File: src/rtl/branch_resolve.sv
// ---------------------------------------------------------------------------
// branch_resolve
//   Update side of the branch lookup table. Fetch pushes each prediction it
//   issues into an in-order FIFO. Execute resolves the oldest outstanding
//   branch, and the head entry is compared against the actual outcome.
//   Every accepted resolve produces a one-cycle registered table update.
//   A wrong prediction does four things on the same edge: it clears the FIFO
//   (every younger entry is wrong-path), it drops any same-cycle push, it
//   raises a registered flush/redirect pulse, and it holds the block in DRAIN
//   for FLUSH_CYCLES cycles.
//
// Ports
//   clk, reset                      clock (rising edge), async active-high reset
//   push, push_pc/taken/target      prediction issued by fetch
//   ready                           push accepted this cycle
//   resolve, resolve_pc/taken/target  outcome of the oldest branch from execute
//   write, write_key, write_val, hit  table update (registered, 1-cycle latency)
//   flush, flush_pc                 mispredict redirect (registered pulse)
//   count                           entries held
//   err                             sticky protocol error (overflow, underflow,
//                                   resolve PC not matching the head entry)
//
// Optional feature (macro BRANCH_RESOLVE_STATS_EN)
//   Adds saturating counters stat_branches and stat_mispredicts.
// ---------------------------------------------------------------------------
module branch_resolve #(
  parameter int ADDR_WIDTH   = 16,
  parameter int DEPTH        = 8,
  parameter int DEPTH_LOG2   = 3,
  parameter int FLUSH_CYCLES = 2
) (
  input  logic                  clk,
  input  logic                  reset,
  input  logic                  push,
  input  logic [ADDR_WIDTH-1:0] push_pc,
  input  logic                  push_taken,
  input  logic [ADDR_WIDTH-1:0] push_target,
  output logic                  ready,
  input  logic                  resolve,
  input  logic [ADDR_WIDTH-1:0] resolve_pc,
  input  logic                  resolve_taken,
  input  logic [ADDR_WIDTH-1:0] resolve_target,
  output logic                  write,
  output logic [ADDR_WIDTH-1:0] write_key,
  output logic [ADDR_WIDTH-1:0] write_val,
  output logic                  hit,
  output logic                  flush,
  output logic [ADDR_WIDTH-1:0] flush_pc,
  output logic [DEPTH_LOG2:0]   count,
  output logic                  err
`ifdef BRANCH_RESOLVE_STATS_EN
  ,
  output logic [31:0]           stat_branches,
  output logic [31:0]           stat_mispredicts
`endif
);

  localparam logic [DEPTH_LOG2:0]   DEPTH_C    = (DEPTH_LOG2+1)'(DEPTH);
  localparam logic [DEPTH_LOG2:0]   CNT_ONE    = (DEPTH_LOG2+1)'(1);
  localparam logic [DEPTH_LOG2-1:0] PTR_ONE    = DEPTH_LOG2'(1);
  localparam logic [ADDR_WIDTH-1:0] PC_ONE     = ADDR_WIDTH'(1);
  // The counter is loaded with FLUSH_CYCLES-1 and DRAIN exits once it reads
  // zero, so DRAIN lasts exactly FLUSH_CYCLES cycles.
  localparam logic [3:0]            DRAIN_LOAD = 4'(FLUSH_CYCLES - 1);

  typedef enum logic {RUN = 1'b0, DRAIN = 1'b1} state_t;

  state_t state_q, state_d;
  logic [3:0] drain_q, drain_d;

  // Prediction storage (data only, no reset needed)
  logic [ADDR_WIDTH-1:0] fifo_pc     [DEPTH];
  logic                  fifo_taken  [DEPTH];
  logic [ADDR_WIDTH-1:0] fifo_target [DEPTH];

  logic [DEPTH_LOG2-1:0] rd_ptr_q, wr_ptr_q;
  logic [DEPTH_LOG2:0]   count_q;

  logic                  in_run, not_empty;
  logic                  resolve_acc, mispredict, pop_p0, push_acc;
  logic                  pc_mismatch, err_set;
  logic [DEPTH_LOG2:0]   count_d;

  logic                  wr_vld_p1, hit_p1, flush_vld_p1, err_q;
  logic [ADDR_WIDTH-1:0] wr_key_p1, wr_val_p1, flush_pc_p1;

  // ---- stage p0: head compare and accept decisions ----
  assign in_run      = (state_q == RUN);
  assign not_empty   = (count_q != '0);
  assign resolve_acc = in_run && resolve && not_empty;
  assign pc_mismatch = (fifo_pc[rd_ptr_q] != resolve_pc);
  // Target only matters when the branch was actually taken.
  assign mispredict  = resolve_acc &&
                       (pc_mismatch ||
                        (fifo_taken[rd_ptr_q] != resolve_taken) ||
                        (resolve_taken && (fifo_target[rd_ptr_q] != resolve_target)));
  assign pop_p0      = resolve_acc && !mispredict;
  // A pop frees the head slot on the same edge, so a full FIFO can still
  // take a push alongside a correct resolve. Reset forces ready low.
  assign ready       = !reset && in_run && ((count_q < DEPTH_C) || pop_p0);
  // A push in the mispredict cycle is wrong-path and is dropped.
  assign push_acc    = push && ready && !mispredict;
  assign err_set     = in_run && ((push && !ready) ||
                                  (resolve && !not_empty) ||
                                  (resolve_acc && pc_mismatch));

  always_comb begin
    count_d = count_q;
    if (mispredict) begin
      count_d = '0;
    end else if (push_acc && !pop_p0) begin
      count_d = count_q + CNT_ONE;
    end else if (pop_p0 && !push_acc) begin
      count_d = count_q - CNT_ONE;
    end
  end

  // FSM next state
  always_comb begin
    state_d = state_q;
    drain_d = drain_q;
    case (state_q)
      RUN: begin
        if (mispredict) begin
          state_d = DRAIN;
          drain_d = DRAIN_LOAD;
        end
      end
      DRAIN: begin
        if (drain_q == 4'd0) begin
          state_d = RUN;
        end else begin
          drain_d = drain_q - 4'd1;
        end
      end
      default: state_d = RUN;
    endcase
  end

  always_ff @(posedge clk or posedge reset) begin
    if (reset) begin
      state_q <= RUN;
      drain_q <= 4'd0;
    end else begin
      state_q <= state_d;
      drain_q <= drain_d;
    end
  end

  always_ff @(posedge clk) begin
    if (push_acc) begin
      fifo_pc[wr_ptr_q]     <= push_pc;
      fifo_taken[wr_ptr_q]  <= push_taken;
      fifo_target[wr_ptr_q] <= push_target;
    end
  end

  always_ff @(posedge clk or posedge reset) begin
    if (reset) begin
      rd_ptr_q <= '0;
      wr_ptr_q <= '0;
      count_q  <= '0;
      err_q    <= 1'b0;
    end else begin
      count_q <= count_d;
      if (err_set) begin
        err_q <= 1'b1;
      end
      if (mispredict) begin
        // Clearing means collapsing the read pointer onto the write pointer.
        rd_ptr_q <= wr_ptr_q;
      end else begin
        if (pop_p0) begin
          rd_ptr_q <= rd_ptr_q + PTR_ONE;
        end
        if (push_acc) begin
          wr_ptr_q <= wr_ptr_q + PTR_ONE;
        end
      end
    end
  end

  // ---- stage p1: registered table update and redirect ----
  always_ff @(posedge clk or posedge reset) begin
    if (reset) begin
      wr_vld_p1    <= 1'b0;
      wr_key_p1    <= '0;
      wr_val_p1    <= '0;
      hit_p1       <= 1'b0;
      flush_vld_p1 <= 1'b0;
      flush_pc_p1  <= '0;
    end else begin
      wr_vld_p1    <= resolve_acc;
      flush_vld_p1 <= mispredict;
      if (resolve_acc) begin
        wr_key_p1 <= resolve_pc;
        wr_val_p1 <= resolve_target;
        hit_p1    <= resolve_taken;
      end
      if (mispredict) begin
        // Not-taken falls through to the next word; wraps at the top of memory.
        flush_pc_p1 <= resolve_taken ? resolve_target : (resolve_pc + PC_ONE);
      end
    end
  end

  assign write     = wr_vld_p1;
  assign write_key = wr_key_p1;
  assign write_val = wr_val_p1;
  assign hit       = hit_p1;
  assign flush     = flush_vld_p1;
  assign flush_pc  = flush_pc_p1;
  assign count     = count_q;
  assign err       = err_q;

`ifdef BRANCH_RESOLVE_STATS_EN
  logic [31:0] stat_br_q, stat_mp_q;

  always_ff @(posedge clk or posedge reset) begin
    if (reset) begin
      stat_br_q <= '0;
      stat_mp_q <= '0;
    end else begin
      if (resolve_acc && (stat_br_q != '1)) begin
        stat_br_q <= stat_br_q + 32'd1;
      end
      if (mispredict && (stat_mp_q != '1)) begin
        stat_mp_q <= stat_mp_q + 32'd1;
      end
    end
  end

  assign stat_branches    = stat_br_q;
  assign stat_mispredicts = stat_mp_q;
`endif

endmodule
File: config.mk
export PLATFORM = asap7
export DESIGN_NAME = branch_resolve
export DESIGN_NICKNAME = d
export VERILOG_FILES = /design/src/rtl/branch_resolve.sv
export SDC_FILE = /design/constraint.sdc
export NUM_CORES = 1
export LEC_CHECK = 0
export BUFFER_PORTS_ARGS = -buffer_cell BUFx2_ASAP7_75t_R
export CORE_ASPECT_RATIO = 1.1
export CORE_UTILIZATION = 40
export CORNER = TC
export DETAILED_ROUTE_END_ITERATION = 10
export GPL_TIMING_DRIVEN = 0
export PLACE_DENSITY = 0.58
export SLEW_MARGIN = 10
export SYNTH_ARGS = -nofsm -noshare
export SYNTH_HDL_FRONTEND = slang
export SYNTH_SLANG_ARGS = --single-unit
export TNS_END_PERCENT = 20
File: constraint.sdc
# times in ps, capacitances in fF
create_clock -name clk -period 685 [get_ports clk]
set_clock_uncertainty 5 [all_clocks]
set_input_delay 68.5 -clock clk [delete_from_list [all_inputs] [get_ports clk]]
set_output_delay 68.5 -clock clk [all_outputs]
set_load 2 [all_outputs]
Yosys cells after proc, flatten, opt, wreduce, memory -nomap -nowiden
Memories as Yosys holds them, arrays and structs flattened.
Cells that the tools add are included.
- eq/ne operators: 5
- order comparisons: 1
- add/sub/neg operators: 6
- multiplexer cells: 14
- bitwise operators: 2
- reduce and logical (&&, ||, !) cells: 32
- operators by type and width (cell ; number):
    != test 16 bit ; 2
    2-to-1 mux 4 bit ; 5
    adder 16 x 1 -> 16 bit, second input constant ; 1
    2-to-1 mux 16 bit ; 1
    logical AND 1 bit ; 15
    case mux 4 bit (2 select lines) ; 1
    subtractor 4 x 1 -> 4 bit, second input constant ; 2
    adder 3 x 1 -> 3 bit, second input constant ; 2
    zero test 1 bit ; 6
    2-to-1 mux 3 bit ; 2
    logical OR 1 bit ; 5
    adder 4 x 1 -> 4 bit, second input constant ; 1
    zero test 4 bit ; 1
    < comparator 4 bit, second input constant ; 1
    2-to-1 mux 1 bit ; 4
    AND reduction 2 bit ; 2
    nonzero test 4 bit ; 1
    nonzero test 3 bit ; 1
    != test 2 x 1 -> 1 bit, second input constant ; 1
    != test 2 bit, second input constant ; 1
    inverter 1 bit ; 2
    case mux 1 bit (2 select lines) ; 1
    nonzero test 2 bit ; 1
    != test 1 bit ; 1
- memories kept: 3
- word-level logic and storage cells: 75
- flip-flop bits (word level): 67
- output and inout port bits: 57
- bits in writable memories: 264
- memories (name ; words ; bits a word ; read ports ; clocked after Yosys merged registers in ; wr ports ; RTL line ; text):
    fifo_pc ; 8 ; 16 ; 1 ; 0 ; 1 ; 72 ; logic [ADDR_WIDTH-1:0] fifo_pc [DEPTH];
    fifo_target ; 8 ; 16 ; 1 ; 0 ; 1 ; 74 ; logic [ADDR_WIDTH-1:0] fifo_target [DEPTH];
    fifo_taken ; 8 ; 1 ; 1 ; 0 ; 1 ; 73 ; logic fifo_taken [DEPTH];

Longest topological paths before layout
Gate-level depths: netlist of the first run.
An unclocked memory read counts as a cell.
- depth in word-level cells: 16
- depth in mapped cells: 15
- mapped depth without buffers: 12

Least setup slack after synthesis of the first run
No wires, ideal clock.
- path type: input to register
- from: input port reset
- to: register count_q[2] (netlist: count[2])
- stages: 10
- required time: 661.2 ps
- arrival: 566.8 ps
- slack: 94.3 ps
- path through: INVx1 > AND2x2 > INVx1 > OR3x1 > BUFx2 > INVx1 > FAx1 > NOR2x1 > AO32x1 > OA21x2
- word-level cells in the longest chain between the ends: 8
- ends and longest elaborated chain (element ; RTL line ; text):
    start, declared ; 33 ; input logic reset,
    zero test 1 bit (no line) * ; n/a ;
    logical AND 1 bit * (2 in a row) ; 100 ; assign ready = !reset && in_run && ((count_q < DEPTH_C) || pop_p0);
    logical AND 1 bit * (2 in a row) ; 102 ; assign push_acc = push && ready && !mispredict;
    logical AND 1 bit / zero test 1 bit (equally long branches) ; 111, 113 ;
    2-to-1 mux 4 bit / logical AND 1 bit (equally long branches) ; 111, 113 ;
    2-to-1 mux 4 bit / nonzero test 3 bit (equally long branches) ; n/a ;
    end signal, assigned ; 165 ; count_q <= count_d;
    end, declared ; 77 ; logic [DEPTH_LOG2:0] count_q;
Mark *: on every way between the ends. The rest lies on a longest branch, timed or not.
A chain may end at the register's enable or synchronous reset.

Worst setup path after layout of the first run
- from: register rd_ptr_q[2]
- to: output port ready
- word-level cells in the longest chain between the ends: 9
- ends and longest elaborated chain (element ; RTL line ; text):
    start, declared ; 76 ; logic [DEPTH_LOG2-1:0] rd_ptr_q, wr_ptr_q;
    start signal, assigned ; 171 ; rd_ptr_q <= wr_ptr_q;
    start signal, assigned ; 174 ; rd_ptr_q <= rd_ptr_q + PTR_ONE;
    memory read (8 x 16 bit) (tied with other cells) ; n/a ;
    != test 16 bit (tied with other cells) ; 91 ; assign pc_mismatch = (fifo_pc[rd_ptr_q] != resolve_pc);
    logical OR 1 bit / logical AND 1 bit (equally long branches) ; 94, 96 ;
    logical OR 1 bit * ; 95 ; (fifo_taken[rd_ptr_q] != resolve_taken) ||
    logical AND 1 bit * ; 93 ; assign mispredict = resolve_acc &&
    zero test 1 bit * ; 97 ; assign pop_p0 = resolve_acc && !mispredict;
    logical AND 1 bit * ; 97 ;
    logical OR 1 bit * ; 100 ;
    logical AND 1 bit * ; 100 ;
    end, declared ; 38 ; output logic ready,
Marked as above.

==> impl_metrics.prom, run 1 <==
# TYPE chip_impl_metric gauge
chip_impl_metric{name="setup-tns-final",unit="ps"} 0
chip_impl_metric{name="power.share.switching",unit=""} 0.408
chip_impl_metric{name="total_routed_wirelength",unit="µm"} 8040
chip_impl_metric{name="report.final.slew_viol_count",unit=""} 0
chip_impl_metric{name="drive_above_1_share",unit=""} 0.273
chip_impl_metric{name="max-cap-violations",unit=""} 0
chip_impl_metric{name="timing.critical_path.arrival",unit="ps"} 588
chip_impl_metric{name="filler_cell_count",unit=""} 3369
chip_impl_metric{name="power_frac_comb",unit=""} 0.469
chip_impl_metric{name="max-clock-path-buffers",unit=""} 3
chip_impl_metric{name="rows",unit=""} 101
chip_impl_metric{name="max_stage_delay",unit="ps"} 61
chip_impl_metric{name="gr-usage-all-layers",unit=""} 0.119
chip_impl_info{name="cts_tree",value="built"} 1
chip_impl_metric{name="die_ht",unit="µm"} 29.4
chip_impl_metric{name="gp_congestion",unit=""} 0.588
chip_impl_info{name="crit_top_cell",value="BUFx2_ASAP7_75t_R"} 1
chip_impl_info{name="timing.rr.start",value="rd_ptr_q[0]$_DFFE_PP0P_"} 1
chip_impl_metric{name="largest_net_degree_at_the_start_of_global_routing",unit=""} 27
chip_impl_metric{name="final_min_period_over_clock_period",unit=""} 0.966
chip_impl_metric{name="clock_tree.htree_level_count",unit=""} 1
chip_impl_metric{name="synthArstFlopShare",unit=""} 0.202
chip_impl_metric{name="path_max_fanout",unit=""} 10
chip_impl_metric{name="placedCellCount",unit=""} 2231
chip_impl_info{name="worstSetupStartpoint",value="rd_ptr_q[2]$_DFFE_PP0P_"} 1
chip_impl_info{name="crit_path_category",value="reg2out"} 1
chip_impl_metric{name="finalHoldViolations",unit=""} 0
chip_impl_metric{name="worst-r2r-cell-count",unit=""} 14
chip_impl_metric{name="power_per_cell_area",unit="nW/µm²"} 9840
chip_impl_metric{name="postSynthCellCount",unit=""} 1870
chip_impl_metric{name="worst_hold_slack",unit="ps"} 4.34
chip_impl_metric{name="grt_first_pass_wirelength",unit="µm"} 11300
chip_impl_metric{name="numCtsBuffers",unit=""} 19
chip_impl_metric{name="cts_sinks",unit=""} 331
chip_impl_metric{name="finalSetupViolCount",unit=""} 0
chip_impl_metric{name="timing.reg2reg.setup_slack",unit="ps"} 47
chip_impl_metric{name="vias",unit=""} 19500
chip_impl_metric{name="achievable-frequency",unit="GHz"} 1.51
chip_impl_metric{name="synth.distinct_cells",unit=""} 40
chip_impl_metric{name="power_frac_seq",unit=""} 0.384
chip_impl_metric{name="relative_area_change_from_synthesis_to_final_layout",unit="%"} 8.64
chip_impl_info{name="layout.cells.most_common_list",value="279 x AOI21x1_ASAP7_75t_R, 276 x AOI211x1_ASAP7_75t_R, 264 x DFFHQNx1_ASAP7_75t_R"} 1
chip_impl_info{name="start_kind",value="flop"} 1
chip_impl_metric{name="slew_headroom",unit=""} 0.668
chip_impl_metric{name="dp.final_hpwl",unit="µm"} 6080
chip_impl_info{name="worstReg2RegEnd",value="fifo_pc[2][7]$_DFFE_PP_"} 1
chip_impl_metric{name="route.detailed.wl_per_inst",unit="µm"} 3.55
chip_impl_metric{name="post-route-drc-count",unit=""} 0
chip_impl_metric{name="layout_cells_excl_fill",unit=""} 2265
chip_impl_metric{name="netlist_area",unit="µm²"} 273
chip_impl_metric{name="report.power.total",unit="mW"} 2.92
chip_impl_metric{name="crit_required",unit="ps"} 612
chip_impl_metric{name="finalWorstPathRequiredPeriod",unit="ps"} 662
chip_impl_info{name="synth-main-ff-cell",value="DFFHQNx1_ASAP7_75t_R"} 1
chip_impl_metric{name="antenna_cells",unit=""} 0
chip_impl_info{name="end_kind",value="output pin"} 1
chip_impl_info{name="outcome",value="finished, final reports clean"} 1
chip_impl_metric{name="antenna_violating_nets_post_route",unit=""} 0
chip_impl_metric{name="vias_in_the_first_global_route",unit=""} 17100
chip_impl_metric{name="share_clk_of_total_power",unit=""} 0.147
chip_impl_metric{name="vdd_ir_drop_max",unit="V"} 0.00299
chip_impl_info{name="hold_path.class",value="in2async"} 1
chip_impl_info{name="crit_path_end",value="ready"} 1
chip_impl_metric{name="starting_density_of_the_core",unit=""} 0.403
chip_impl_metric{name="synth-seq-cells",unit=""} 331
chip_impl_info{name="slowest_stage",value="DFFASRHQNx1_ASAP7_75t_R"} 1
chip_impl_metric{name="final_net_count",unit=""} 2121
chip_impl_metric{name="worstSkewPairLatency",unit="ps"} 96
chip_impl_metric{name="core-area",unit="µm²"} 677
chip_impl_metric{name="portBuffers",unit=""} 91
chip_impl_metric{name="p_sw",unit="mW"} 1.19
chip_impl_metric{name="yosys_warnings",unit=""} 1
chip_impl_metric{name="least_margin_pin_slew",unit="ps"} 106
chip_impl_metric{name="detailedRoute.firstPassIterationCount",unit=""} 4
chip_impl_metric{name="intPower",unit="mW"} 1.73
chip_impl_metric{name="synth_sequential_area_ratio",unit=""} 0.375
chip_impl_metric{name="viasPerCell",unit=""} 8.60
chip_impl_metric{name="die_w",unit="µm"} 26.9
chip_impl_info{name="cell_chosen_for_the_clock_root",value="BUFx8_ASAP7_75t_R"} 1
chip_impl_metric{name="leakagePower",unit="nW"} 228
chip_impl_metric{name="fin_util",unit=""} 0.438
chip_impl_info{name="mostFrequentLayoutCell",value="AOI21x1_ASAP7_75t_R"} 1
chip_impl_metric{name="post_cts.resized_instances",unit=""} 0
chip_impl_metric{name="grt.overflow.total",unit=""} 0
chip_impl_metric{name="clkSlewWorstSetupHoldPaths",unit="ps"} 22
chip_impl_metric{name="post_synth.cell_area_avg",unit="µm²"} 0.146
chip_impl_info{name="rsz_0062_raised_after_global_routing",value="no"} 1
chip_impl_metric{name="initialDrtViolationCount",unit=""} 392
chip_impl_metric{name="die-area",unit="µm²"} 791
chip_impl_metric{name="io_pins",unit=""} 127
chip_impl_info{name="crit_chain",value="BUFx6f -> INVx2 -> AND2x2 -> BUFx2 -> AO33x2 -> AO221x1 -> XNOR2x2 -> AND3x1 -> NAND3x1 -> NOR3x1 -> OAI21x1 -> NOR2x1 -> BUFx2"} 1
[cell families (layout without fill, tap and decap cells)]
| group | count (synthesis) | in the layout | share of synthesized area |
|---|---|---|---|
| other | 1 | 67 | 0.000160 |
| AO/OA/AOI/OAI | 778 | 778 | 0.390 |
| AND/OR/NAND/NOR | 394 | 394 | 0.130 |
| flip-flops | 331 | 331 | 0.375 |
| buffers and inverters | 333 | 460 | 0.0854 |
| XOR/XNOR | 32 | 32 | 0.0188 |
| adder cells (fa/ha/maj) | 1 | 1 | 0.000747 |
[critical path, delay by kind of cell (launching register included)]
kind | cells | cell delay (ps)
compound gates | 3 | 97
simple gates | 5 | 162
flops | 1 | 61
buf+inv | 4 | 122
xor+xnor | 1 | 39
[routing by layer]
metal | track usage | vias up | wire, µm
M1 | - | 6942 | -
M2 | 0.276 | 11200 | 3110
M3 | 0.256 | 1199 | 4060
M4 | 0.0273 | 107 | 739
M5 | 0.0150 | 0 | 124
M6 | 0 | 0 | 0
M7 | 0 | - | 0
[cells in the mapped netlist (8+ instances only)]
cell                     count  share of area
OAI21x1_ASAP7_75t_R         32          0.014
BUFx3_ASAP7_75t_R           40          0.013
XOR2x2_ASAP7_75t_R           8         0.0047
AO33x2_ASAP7_75t_R          46          0.025
OR2x2_ASAP7_75t_R           26         0.0083
AO21x1_ASAP7_75t_R          50          0.016
NOR2x1_ASAP7_75t_R           8         0.0026
DFFHQNx1_ASAP7_75t_R       264           0.28
BUFx2_ASAP7_75t_R          153          0.041
AOI211x1_ASAP7_75t_R       276           0.18
OA21x2_ASAP7_75t_R          50          0.019
BUFx6f_ASAP7_75t_R           9         0.0048
OR3x1_ASAP7_75t_R           35          0.011
DFFASRHQNx1_ASAP7_75t_R     67          0.093
NAND2x1_ASAP7_75t_R        242          0.078
INVx1_ASAP7_75t_R          119          0.019
AND2x2_ASAP7_75t_R          36          0.012
OA211x2_ASAP7_75t_R         28          0.012
OR4x1_ASAP7_75t_R            8         0.0030
AND4x1_ASAP7_75t_R          11         0.0041
AND3x1_ASAP7_75t_R          13         0.0042
AOI21x1_ASAP7_75t_R        279           0.12
XNOR2x2_ASAP7_75t_R         24          0.014
[registers in the layout (all words and copies together), names as in the netlist, 3 cells and up]
signal / flops
wr_ptr_q: 3
fifo_taken: 8
count: 4
write_key: 16
flush_pc: 16
write_val: 16
rd_ptr_q: 3
fifo_pc: 128
fifo_target: 128
drain_q: 4
[worst min path at each step]
stage	start	endpoint	slack (ps)	cells past startpoint
2_1_floorplan	fifo_target[5][15]$_DFFE_PP_	fifo_target[5][15]$_DFFE_PP_	45	1
3_3_place_gp	fifo_target[5][15]$_DFFE_PP_	fifo_target[5][15]$_DFFE_PP_	47	1
3_5_place_dp	fifo_pc[4][0]$_DFFE_PP_	fifo_pc[4][0]$_DFFE_PP_	47	1
4_1_cts	resolve_target[13]	flush_pc[13]$_DFFE_PP0P_	2	3
5_1_grt	resolve_target[13]	flush_pc[13]$_DFFE_PP0P_	3	3
6_report	reset	write_key[14]$_DFFE_PP0P_	4	3
[area by class of cell]
class	instances	area, µm²	area share
multi-input combinational	1205	147	0.497
inverter	121	5.34	0.0180
timing repair buffer	94	7.35	0.0248
buffer	211	17.9	0.0604
tap	202	5.89	0.0198
clock buffer	27	7.00	0.0236
clock inverter	7	0.539	0.00182
sequential	331	102	0.345
tie	67	2.93	0.00988
[power by group through the flow]
| stage | registers (mW) | clock network, mW | logic, mW |
|---|---|---|---|
| after floorplan | 1.12 | 0 | 1.07 |
| after global placement | 1.14 | 0 | 1.35 |
| after detailed placement | 1.14 | 0 | 1.36 |
| after CTS | 1.12 | 0.430 | 1.36 |
| after global routing | 1.13 | 0.446 | 1.42 |
| final | 1.12 | 0.430 | 1.37 |
[stage by stage]
stage / instance area, µm² / setup WS [ps]
after CTS: 297 / 20.9
after detailed placement: 289 / 55.0
after global placement: 289 / -16.7
after floorplan: 276 / 94.3
final: 297 / 23.0
after global routing: 297 / 0.824
[repair_timing]
item / in CTS / in global routing
hold buffers: 1 / 0
setup buffers: 0 / 0
setup endpoints to repair: 0 / 1
endpoints found under the hold margin: 19 / 0
No activity file was read; power rests on OpenSTA's default activity.
==> inputs of run 2 (changes only) <==
--- a/config.mk
+++ b/config.mk
@@ -9,6 +9,7 @@
 export CORE_ASPECT_RATIO = 1.1
 export CORE_UTILIZATION = 40
 export CORNER = TC
+export CTS_BUF_LIST = BUFx16f_ASAP7_75t_R
 export DETAILED_ROUTE_END_ITERATION = 10
 export GPL_TIMING_DRIVEN = 0
 export PLACE_DENSITY = 0.58
==> run 2 against run 1 <==
Register-to-register slack worse by 4 ps. Global-route usage about the same. Worst hold slack gained 1.9 ps. Non-clock buffer count unchanged. Sequential cell count unchanged. Largest cell class unchanged.
==> impl_metrics.prom, run 2 (synthesized netlist as in run 1, its figures left out) <==
# TYPE chip_impl_metric gauge
chip_impl_info{name="outcome",value="finished, final reports clean"} 1
chip_impl_metric{name="drive_above_1_share",unit=""} 0.272
chip_impl_info{name="timing.rr.start",value="rd_ptr_q[0]$_DFFE_PP0P_"} 1
chip_impl_metric{name="relative_area_change_from_synthesis_to_final_layout",unit="%"} 8.57
chip_impl_metric{name="core-area",unit="µm²"} 677
chip_impl_metric{name="finalSetupViolCount",unit=""} 0
chip_impl_metric{name="vias",unit=""} 19500
chip_impl_info{name="worstSetupStartpoint",value="rd_ptr_q[0]$_DFFE_PP0P_"} 1
chip_impl_metric{name="slew_headroom",unit=""} 0.708
chip_impl_metric{name="placedCellCount",unit=""} 2231
chip_impl_metric{name="power_frac_seq",unit=""} 0.385
chip_impl_metric{name="max-cap-violations",unit=""} 0
chip_impl_metric{name="crit_required",unit="ps"} 612
chip_impl_metric{name="route.layer.m2.wl",unit="µm"} 3110
chip_impl_info{name="end_kind",value="output pin"} 1
chip_impl_metric{name="post-route-drc-count",unit=""} 0
chip_impl_info{name="cts_tree",value="built"} 1
chip_impl_metric{name="p_sw",unit="mW"} 1.20
chip_impl_metric{name="post-cts-setup-buffer-count",unit=""} 0
chip_impl_metric{name="postLayoutSetupSlackWorst",unit="ps"} 38.2
chip_impl_metric{name="cts_sinks",unit=""} 331
chip_impl_metric{name="setup-tns-final",unit="ps"} 0
chip_impl_metric{name="power_frac_comb",unit=""} 0.470
chip_impl_metric{name="intPower",unit="mW"} 1.72
chip_impl_metric{name="least_margin_pin_slew",unit="ps"} 93.3
chip_impl_metric{name="initialDrtViolationCount",unit=""} 361
chip_impl_metric{name="finalWorstPathRequiredPeriod",unit="ps"} 647
chip_impl_metric{name="starting_density_of_the_core",unit=""} 0.403
chip_impl_metric{name="m3WireLength",unit="µm"} 4060
chip_impl_metric{name="antenna_cells",unit=""} 0
chip_impl_metric{name="total_routed_wirelength",unit="µm"} 8030
chip_impl_metric{name="report.final.slew_viol_count",unit=""} 0
chip_impl_metric{name="final_min_period_over_clock_period",unit=""} 0.944
chip_impl_metric{name="gr-usage-all-layers",unit=""} 0.119
chip_impl_info{name="crit_path_category",value="reg2out"} 1
chip_impl_info{name="top_regs",value="fifo_pc x128, fifo_target x128"} 1
chip_impl_info{name="start_kind",value="flop"} 1
chip_impl_metric{name="largest_net_degree_at_the_start_of_global_routing",unit=""} 27
chip_impl_metric{name="grt_first_pass_wirelength",unit="µm"} 11300
chip_impl_metric{name="fin_util",unit=""} 0.438
chip_impl_metric{name="vias_in_the_first_global_route",unit=""} 17100
chip_impl_metric{name="dpl_worst_slack",unit="ps"} 55.0
chip_impl_metric{name="die_w",unit="µm"} 26.9
chip_impl_metric{name="antenna_violating_nets_post_route",unit=""} 0
chip_impl_info{name="mostFrequentLayoutCell",value="AOI21x1_ASAP7_75t_R"} 1
chip_impl_metric{name="leakagePower",unit="nW"} 227
chip_impl_metric{name="clock_tree.htree_level_count",unit=""} 1
chip_impl_metric{name="power.share.switching",unit=""} 0.410
chip_impl_metric{name="dp.final_hpwl",unit="µm"} 6080
chip_impl_metric{name="gp_congestion",unit=""} 0.588
chip_impl_metric{name="clkSlewWorstSetupHoldPaths",unit="ps"} 21
chip_impl_metric{name="wl_m4",unit="µm"} 733
chip_impl_metric{name="timing.critical_path.arrival",unit="ps"} 573
chip_impl_metric{name="vdd_ir_drop_max",unit="V"} 0.00341
chip_impl_metric{name="grt.overflow.total",unit=""} 0
chip_impl_metric{name="io_pins",unit=""} 127
chip_impl_metric{name="rows",unit=""} 101
chip_impl_metric{name="die-area",unit="µm²"} 791
chip_impl_metric{name="numCtsBuffers",unit=""} 19
chip_impl_info{name="hold_path.class",value="in2async"} 1
chip_impl_metric{name="power_per_cell_area",unit="nW/µm²"} 9830
chip_impl_metric{name="layout_cells_excl_fill",unit=""} 2265
chip_impl_metric{name="share_clk_of_total_power",unit=""} 0.145
chip_impl_metric{name="die_ht",unit="µm"} 29.4
chip_impl_info{name="layout.cells.most_common_list",value="279 x AOI21x1_ASAP7_75t_R, 276 x AOI211x1_ASAP7_75t_R, 264 x DFFHQNx1_ASAP7_75t_R"} 1
chip_impl_metric{name="worstSkewPairLatency",unit="ps"} 77
chip_impl_metric{name="final_net_count",unit=""} 2121
chip_impl_info{name="rsz_0062_raised_after_global_routing",value="no"} 1
chip_impl_info{name="cell_chosen_for_the_clock_root",value="BUFx16f_ASAP7_75t_R"} 1
chip_impl_metric{name="achievable-frequency",unit="GHz"} 1.55
chip_impl_metric{name="max-clock-path-buffers",unit=""} 3
chip_impl_metric{name="post_cts.resized_instances",unit=""} 0
chip_impl_metric{name="viasPerCell",unit=""} 8.59
chip_impl_metric{name="cts.hold.buffers_added",unit=""} 0
chip_impl_metric{name="route.detailed.wl_per_inst",unit="µm"} 3.55
chip_impl_metric{name="detailedRoute.firstPassIterationCount",unit=""} 4
chip_impl_metric{name="path_max_fanout",unit=""} 10
chip_impl_metric{name="finalHoldViolations",unit=""} 0
chip_impl_metric{name="portBuffers",unit=""} 91
## run 2: cell types whose count changed in the layout (fill, tap and decap cells not counted), sizes merged
cell  change
INV       +7
BUF       -7
## run 2: final timing paths
| path | to | slack [ps] | cells past startpoint |
|---|---|---|---|
| max | ready | 38 | 12 |
| min | write_key[7]$_DFFE_PP0P_ | 6 | 2 |
| max reg2reg | fifo_pc[2][11]$_DFFE_PP_ | 44 | 14 |
| min reg2reg | fifo_pc[6][0]$_DFFE_PP_ | 47 | 1 |
| max in group asynchronous | write_val[0]$_DFFE_PP0P_ | 549 | 4 |
| min in group clk | flush_pc[13]$_DFFE_PP0P_ | 24 | 3 |
## run 2: worst max-delay path: stages (launching register included)
cell	delay, ps
DFFASRHQNx1_ASAP7_75t_R	73
INVx2_ASAP7_75t_R	37
BUFx3_ASAP7_75t_R	46
BUFx2_ASAP7_75t_R	63
AOI21x1_ASAP7_75t_R	24
AO221x1_ASAP7_75t_R	43
XNOR2x2_ASAP7_75t_R	32
AND3x1_ASAP7_75t_R	24
NAND3x1_ASAP7_75t_R	45
NOR3x1_ASAP7_75t_R	42
OAI21x1_ASAP7_75t_R	23
NOR2x1_ASAP7_75t_R	14
BUFx2_ASAP7_75t_R	24
## run 2: final cells by class
class / instances / area (µm²)
timing repair buffer: 93 / 7.28
tap: 202 / 5.89
clock inverter: 14 / 0.919
inverter: 121 / 5.34
sequential: 331 / 102
tie: 67 / 2.93
multi-input combinational: 1205 / 147
fill: 3371 / 381
clock buffer: 20 / 6.42
buffer: 212 / 18.0
## run 2: per-layer routing
layer	vias up	GRT usage	part of all wire
M7	-	0	0
M6	0	0	0.00062
M5	2	0.0153	0.016
M4	101	0.0274	0.091
M3	1138	0.255	0.51
M2	11300	0.276	0.39
M1	6942	-	-
## run 2: through the flow
step | cell area (µm²) | hold WS [ps] | power, mW
5_1_grt | 297 | 5.37 | 2.99
3_3_place_gp | 289 | 47.0 | 2.49
6_report | 297 | 6.20 | 2.92
4_1_cts | 297 | 2.90 | 2.91
3_5_place_dp | 289 | 47.3 | 2.50
2_1_floorplan | 276 | 45.4 | 2.19
## run 2: power by group through the flow
| stage | Clock [mW] | Combinational (mW) | Sequential, mW |
|---|---|---|---|
| after detailed placement | 0 | 1.36 | 1.14 |
| after global placement | 0 | 1.35 | 1.14 |
| final | 0.424 | 1.37 | 1.12 |
| after global routing | 0.439 | 1.42 | 1.13 |
| after CTS | 0.424 | 1.36 | 1.12 |
| after floorplan | 0 | 1.07 | 1.12 |
==> inputs of run 3 (changes only) <==
--- a/config.mk
+++ b/config.mk
@@ -5,6 +5,7 @@
 export SDC_FILE = /design/constraint.sdc
 export NUM_CORES = 1
 export LEC_CHECK = 0
+export ABC_AREA = 1
 export BUFFER_PORTS_ARGS = -buffer_cell BUFx2_ASAP7_75t_R
 export CORE_ASPECT_RATIO = 1.1
 export CORE_UTILIZATION = 40
==> run 3 against run 2 <==
Cell count increased by 41%. Final area up 21%. Clock-buffer cell count grew 2. Via count is 27% higher. Largest power group unchanged. Clock power increased by 6.1%. Critical endpoint is now fifo_target[0][0]$_DFFE_PP_. Worst hold slack improved by 3.1 ps. Global-route usage increased by 1.3 points. Worst setup slack got worse by 26 ps. Synthesized area is 21% higher. Power rose by 41%. Sequential power grew 5%. Maximum frequency shrank 3.9%.
==> impl_metrics.prom, run 3 <==
# TYPE chip_impl_metric gauge
chip_impl_metric{name="clock_tree.htree_level_count",unit=""} 1
chip_impl_metric{name="worstSkewPairLatency",unit="ps"} 79
chip_impl_metric{name="total_routed_wirelength",unit="µm"} 10600
chip_impl_metric{name="achievable-frequency",unit="GHz"} 1.49
chip_impl_metric{name="die_ht",unit="µm"} 32.2
chip_impl_metric{name="synth-seq-cells",unit=""} 331
chip_impl_metric{name="cts_sinks",unit=""} 331
chip_impl_metric{name="finalHoldViolations",unit=""} 0
chip_impl_metric{name="vdd_ir_drop_max",unit="V"} 0.00459
chip_impl_metric{name="final_net_count",unit=""} 2964
chip_impl_metric{name="post_synth.cell_area_avg",unit="µm²"} 0.122
chip_impl_info{name="synth-main-ff-cell",value="DFFHQNx1_ASAP7_75t_R"} 1
chip_impl_metric{name="filler_cell_count",unit=""} 4281
chip_impl_metric{name="viasPerCell",unit=""} 7.77
chip_impl_metric{name="gr-usage-all-layers",unit=""} 0.132
chip_impl_metric{name="finalWorstPathRequiredPeriod",unit="ps"} 673
chip_impl_metric{name="grt_first_pass_wirelength",unit="µm"} 14600
chip_impl_metric{name="postSynthCellCount",unit=""} 2713
chip_impl_metric{name="dpl_worst_slack",unit="ps"} 26.6
chip_impl_metric{name="placedCellCount",unit=""} 3149
chip_impl_metric{name="antenna_cells",unit=""} 0
chip_impl_info{name="outcome",value="finished, final reports clean"} 1
chip_impl_metric{name="synth_sequential_area_ratio",unit=""} 0.309
chip_impl_metric{name="finalSetupViolCount",unit=""} 0
chip_impl_metric{name="path_max_fanout",unit=""} 10
chip_impl_metric{name="worst-r2r-cell-count",unit=""} 20
chip_impl_info{name="synth.most_common_cell",value="NAND2x1_ASAP7_75t_R"} 1
chip_impl_metric{name="report.power.total",unit="mW"} 4.11
chip_impl_metric{name="slew_headroom",unit=""} 0.666
chip_impl_metric{name="post_cts.resized_instances",unit=""} 0
chip_impl_metric{name="yosys_warnings",unit=""} 1
chip_impl_info{name="rsz_0062_raised_after_global_routing",value="no"} 1
chip_impl_metric{name="layout_cells_excl_fill",unit=""} 3183
chip_impl_metric{name="timing.critical_path.arrival",unit="ps"} 738
chip_impl_metric{name="core-area",unit="µm²"} 821
chip_impl_info{name="hold_path.class",value="in2async"} 1
chip_impl_metric{name="starting_density_of_the_core",unit=""} 0.404
chip_impl_metric{name="crit_required",unit="ps"} 750
chip_impl_metric{name="m3WireLength",unit="µm"} 5420
chip_impl_metric{name="initialDrtViolationCount",unit=""} 355
chip_impl_metric{name="final_min_period_over_clock_period",unit=""} 0.982
chip_impl_metric{name="leakagePower",unit="nW"} 273
chip_impl_metric{name="numCtsBuffers",unit=""} 20
chip_impl_metric{name="post-route-drc-count",unit=""} 0
chip_impl_metric{name="dp.final_hpwl",unit="µm"} 8050
chip_impl_metric{name="synthArstFlopShare",unit=""} 0.202
chip_impl_info{name="mostFrequentLayoutCell",value="NAND2x1_ASAP7_75t_R"} 1
chip_impl_info{name="cts_tree",value="built"} 1
chip_impl_info{name="yosysTopAreaCell",value="DFFHQNx1_ASAP7_75t_R"} 1
chip_impl_metric{name="least_margin_pin_slew",unit="ps"} 107
chip_impl_info{name="start_kind",value="flop"} 1
chip_impl_metric{name="setup-tns-final",unit="ps"} 0
chip_impl_metric{name="max-clock-path-buffers",unit=""} 3
chip_impl_metric{name="route.layer.m2.wl",unit="µm"} 3920
chip_impl_metric{name="netlist_area",unit="µm²"} 332
chip_impl_metric{name="synth.distinct_cells",unit=""} 36
chip_impl_metric{name="largest_net_degree_at_the_start_of_global_routing",unit=""} 29
chip_impl_metric{name="die_w",unit="µm"} 29.5
chip_impl_metric{name="timing.reg2reg.setup_slack",unit="ps"} 12
chip_impl_info{name="cell_chosen_for_the_clock_root",value="BUFx16f_ASAP7_75t_R"} 1
chip_impl_metric{name="gp_congestion",unit=""} 0.632
chip_impl_metric{name="synthDominantCellAreaShare",unit=""} 0.232
chip_impl_metric{name="clkSlewWorstSetupHoldPaths",unit="ps"} 18
chip_impl_metric{name="die-area",unit="µm²"} 948
chip_impl_metric{name="route.detailed.wl_per_inst",unit="µm"} 3.33
chip_impl_metric{name="antenna_violating_nets_post_route",unit=""} 0
chip_impl_info{name="synth_top_cells_by_count",value="447 x NAND2x1_ASAP7_75t_R, 321 x NOR2x1_ASAP7_75t_R, 316 x INVx1_ASAP7_75t_R"} 1
chip_impl_metric{name="postLayoutSetupSlackWorst",unit="ps"} 12.0
chip_impl_info{name="crit_path_category",value="reg2reg"} 1
chip_impl_info{name="ys_top_cells_by_area",value="DFFHQNx1_ASAP7_75t_R 23%, NAND2x1_ASAP7_75t_R 12%, NAND3x1_ASAP7_75t_R 12%, NOR2x1_ASAP7_75t_R 8.5%, AO21x1_ASAP7_75t_R 8.0%"} 1
chip_impl_info{name="worstReg2RegEnd",value="fifo_target[0][0]$_DFFE_PP_"} 1
chip_impl_metric{name="wl_m4",unit="µm"} 1060
chip_impl_metric{name="rows",unit=""} 111
chip_impl_metric{name="post-cts-setup-buffer-count",unit=""} 0
chip_impl_metric{name="io_pins",unit=""} 127
chip_impl_info{name="top_regs",value="fifo_pc x128, fifo_target x128"} 1
chip_impl_info{name="end_kind",value="flop"} 1
chip_impl_metric{name="cts.hold.buffers_added",unit=""} 0
chip_impl_metric{name="detailedRoute.firstPassIterationCount",unit=""} 5
chip_impl_metric{name="vias",unit=""} 24700
chip_impl_info{name="layout.cells.most_common_list",value="447 x NAND2x1_ASAP7_75t_R, 321 x NOR2x1_ASAP7_75t_R, 316 x INVx1_ASAP7_75t_R"} 1
chip_impl_metric{name="grt.overflow.total",unit=""} 0
chip_impl_metric{name="relative_area_change_from_synthesis_to_final_layout",unit="%"} 7.88
chip_impl_metric{name="power_per_cell_area",unit="nW/µm²"} 11500
chip_impl_metric{name="portBuffers",unit=""} 90
chip_impl_metric{name="max-cap-violations",unit=""} 0
chip_impl_metric{name="vias_in_the_first_global_route",unit=""} 21500
chip_impl_metric{name="report.final.slew_viol_count",unit=""} 0
chip_impl_metric{name="drive_above_1_share",unit=""} 0.163
chip_impl_info{name="timing.rr.start",value="rd_ptr_q[0]$_DFFE_PP0P_"} 1
## run 3: cell types whose count changed after synthesis, sizes merged, moves of 94 or more
cell,delta
AO21,+253
AOI21,-94
AOI211,-276
INV,+199
NAND2,+206
NAND3,+241
NOR2,+316
OAI21,+147
## run 3: logic make-up after synthesis
logic type	count (synthesis)	synth area share
AOI/OAI and AO/OA	717	0.225
buffers and inverters	545	0.107
other	1	0.000132
xor gates and xnor gates	37	0.0179
DFF	331	0.309
adders and majority gates	1	0.000616
and+or+nand+nor	1081	0.340
## run 3: metrics by stage
stage	cell area, µm²	utilization	hold WS (ps)
3_5_place_dp	350	0.426	52.8
3_3_place_gp	349	0.425	52.0
2_1_floorplan	334	-	49.8
5_1_grt	358	0.436	8.58
6_report	358	0.436	9.27
4_1_cts	358	0.436	4.58
## run 3: power breakdown
group	switching [mW]	leakage, nW	internal (mW)	total [mW]
Sequential	0.178	70.1	1.00	1.18
Clock	0.222	12.2	0.228	0.450
Combinational	1.58	191	0.896	2.48
## run 3: how the worst max path moves through the flow
stage                                        from  depth (start not counted)                           end  slack [ps]
after floorplan           rd_ptr_q[0]$_DFFE_PP0P_                         21          count[2]$_DFFE_PP0P_         151
after global placement    rd_ptr_q[0]$_DFFE_PP0P_                         20       fifo_pc[0][3]$_DFFE_PP_          21
after detailed placement  rd_ptr_q[0]$_DFFE_PP0P_                         20       fifo_pc[0][3]$_DFFE_PP_          27
after CTS                 rd_ptr_q[0]$_DFFE_PP0P_                         20       fifo_pc[0][3]$_DFFE_PP_          22
after global routing      rd_ptr_q[0]$_DFFE_PP0P_                         21  fifo_target[0][15]$_DFFE_PP_           4
final                     rd_ptr_q[0]$_DFFE_PP0P_                         20   fifo_target[0][0]$_DFFE_PP_          12
## run 3: critical path, stage by stage, from the launching register on
cell,delay [ps]
DFFASRHQNx1_ASAP7_75t_R,79
BUFx6f_ASAP7_75t_R,35
NOR2x2_ASAP7_75t_R,24
BUFx4f_ASAP7_75t_R,39
BUFx4f_ASAP7_75t_R,39
AOI21x1_ASAP7_75t_R,17
NAND3x1_ASAP7_75t_R,30
AOI21x1_ASAP7_75t_R,19
NOR2x1_ASAP7_75t_R,14
NOR2x1_ASAP7_75t_R,14
NAND2x1_ASAP7_75t_R,17
NOR2x1_ASAP7_75t_R,15
AOI21x1_ASAP7_75t_R,23
NOR3x1_ASAP7_75t_R,38
OAI21x1_ASAP7_75t_R,31
NOR2x1_ASAP7_75t_R,42
NAND2x1_ASAP7_75t_R,26
BUFx3_ASAP7_75t_R,36
BUFx3_ASAP7_75t_R,48
NAND2x1_ASAP7_75t_R,15
OA21x2_ASAP7_75t_R,20
## run 3: layout make-up
| class | instances | area [µm²] | share of cell area |
|---|---|---|---|
| inverter | 320 | 14.1 | 0.0393 |
| timing repair buffer | 92 | 7.14 | 0.0200 |
| multi-input combinational | 1836 | 194 | 0.541 |
| sequential | 331 | 102 | 0.286 |
| tie | 67 | 2.93 | 0.00819 |
| clock inverter | 12 | 0.904 | 0.00253 |
| clock buffer | 22 | 7.06 | 0.0197 |
| tap | 278 | 8.11 | 0.0227 |
| buffer | 225 | 21.4 | 0.0600 |
## run 3: per-layer routing
layer | track usage | share of wire | vias to the layer above
M3 | 0.287 | 0.51 | 1595
M2 | 0.302 | 0.37 | 14100
M7 | 0 | 0 | -
M5 | 0.0179 | 0.018 | 2
M1 | - | - | 8903
M4 | 0.0279 | 0.10 | 131
M6 | 0 | 0.00028 | 0
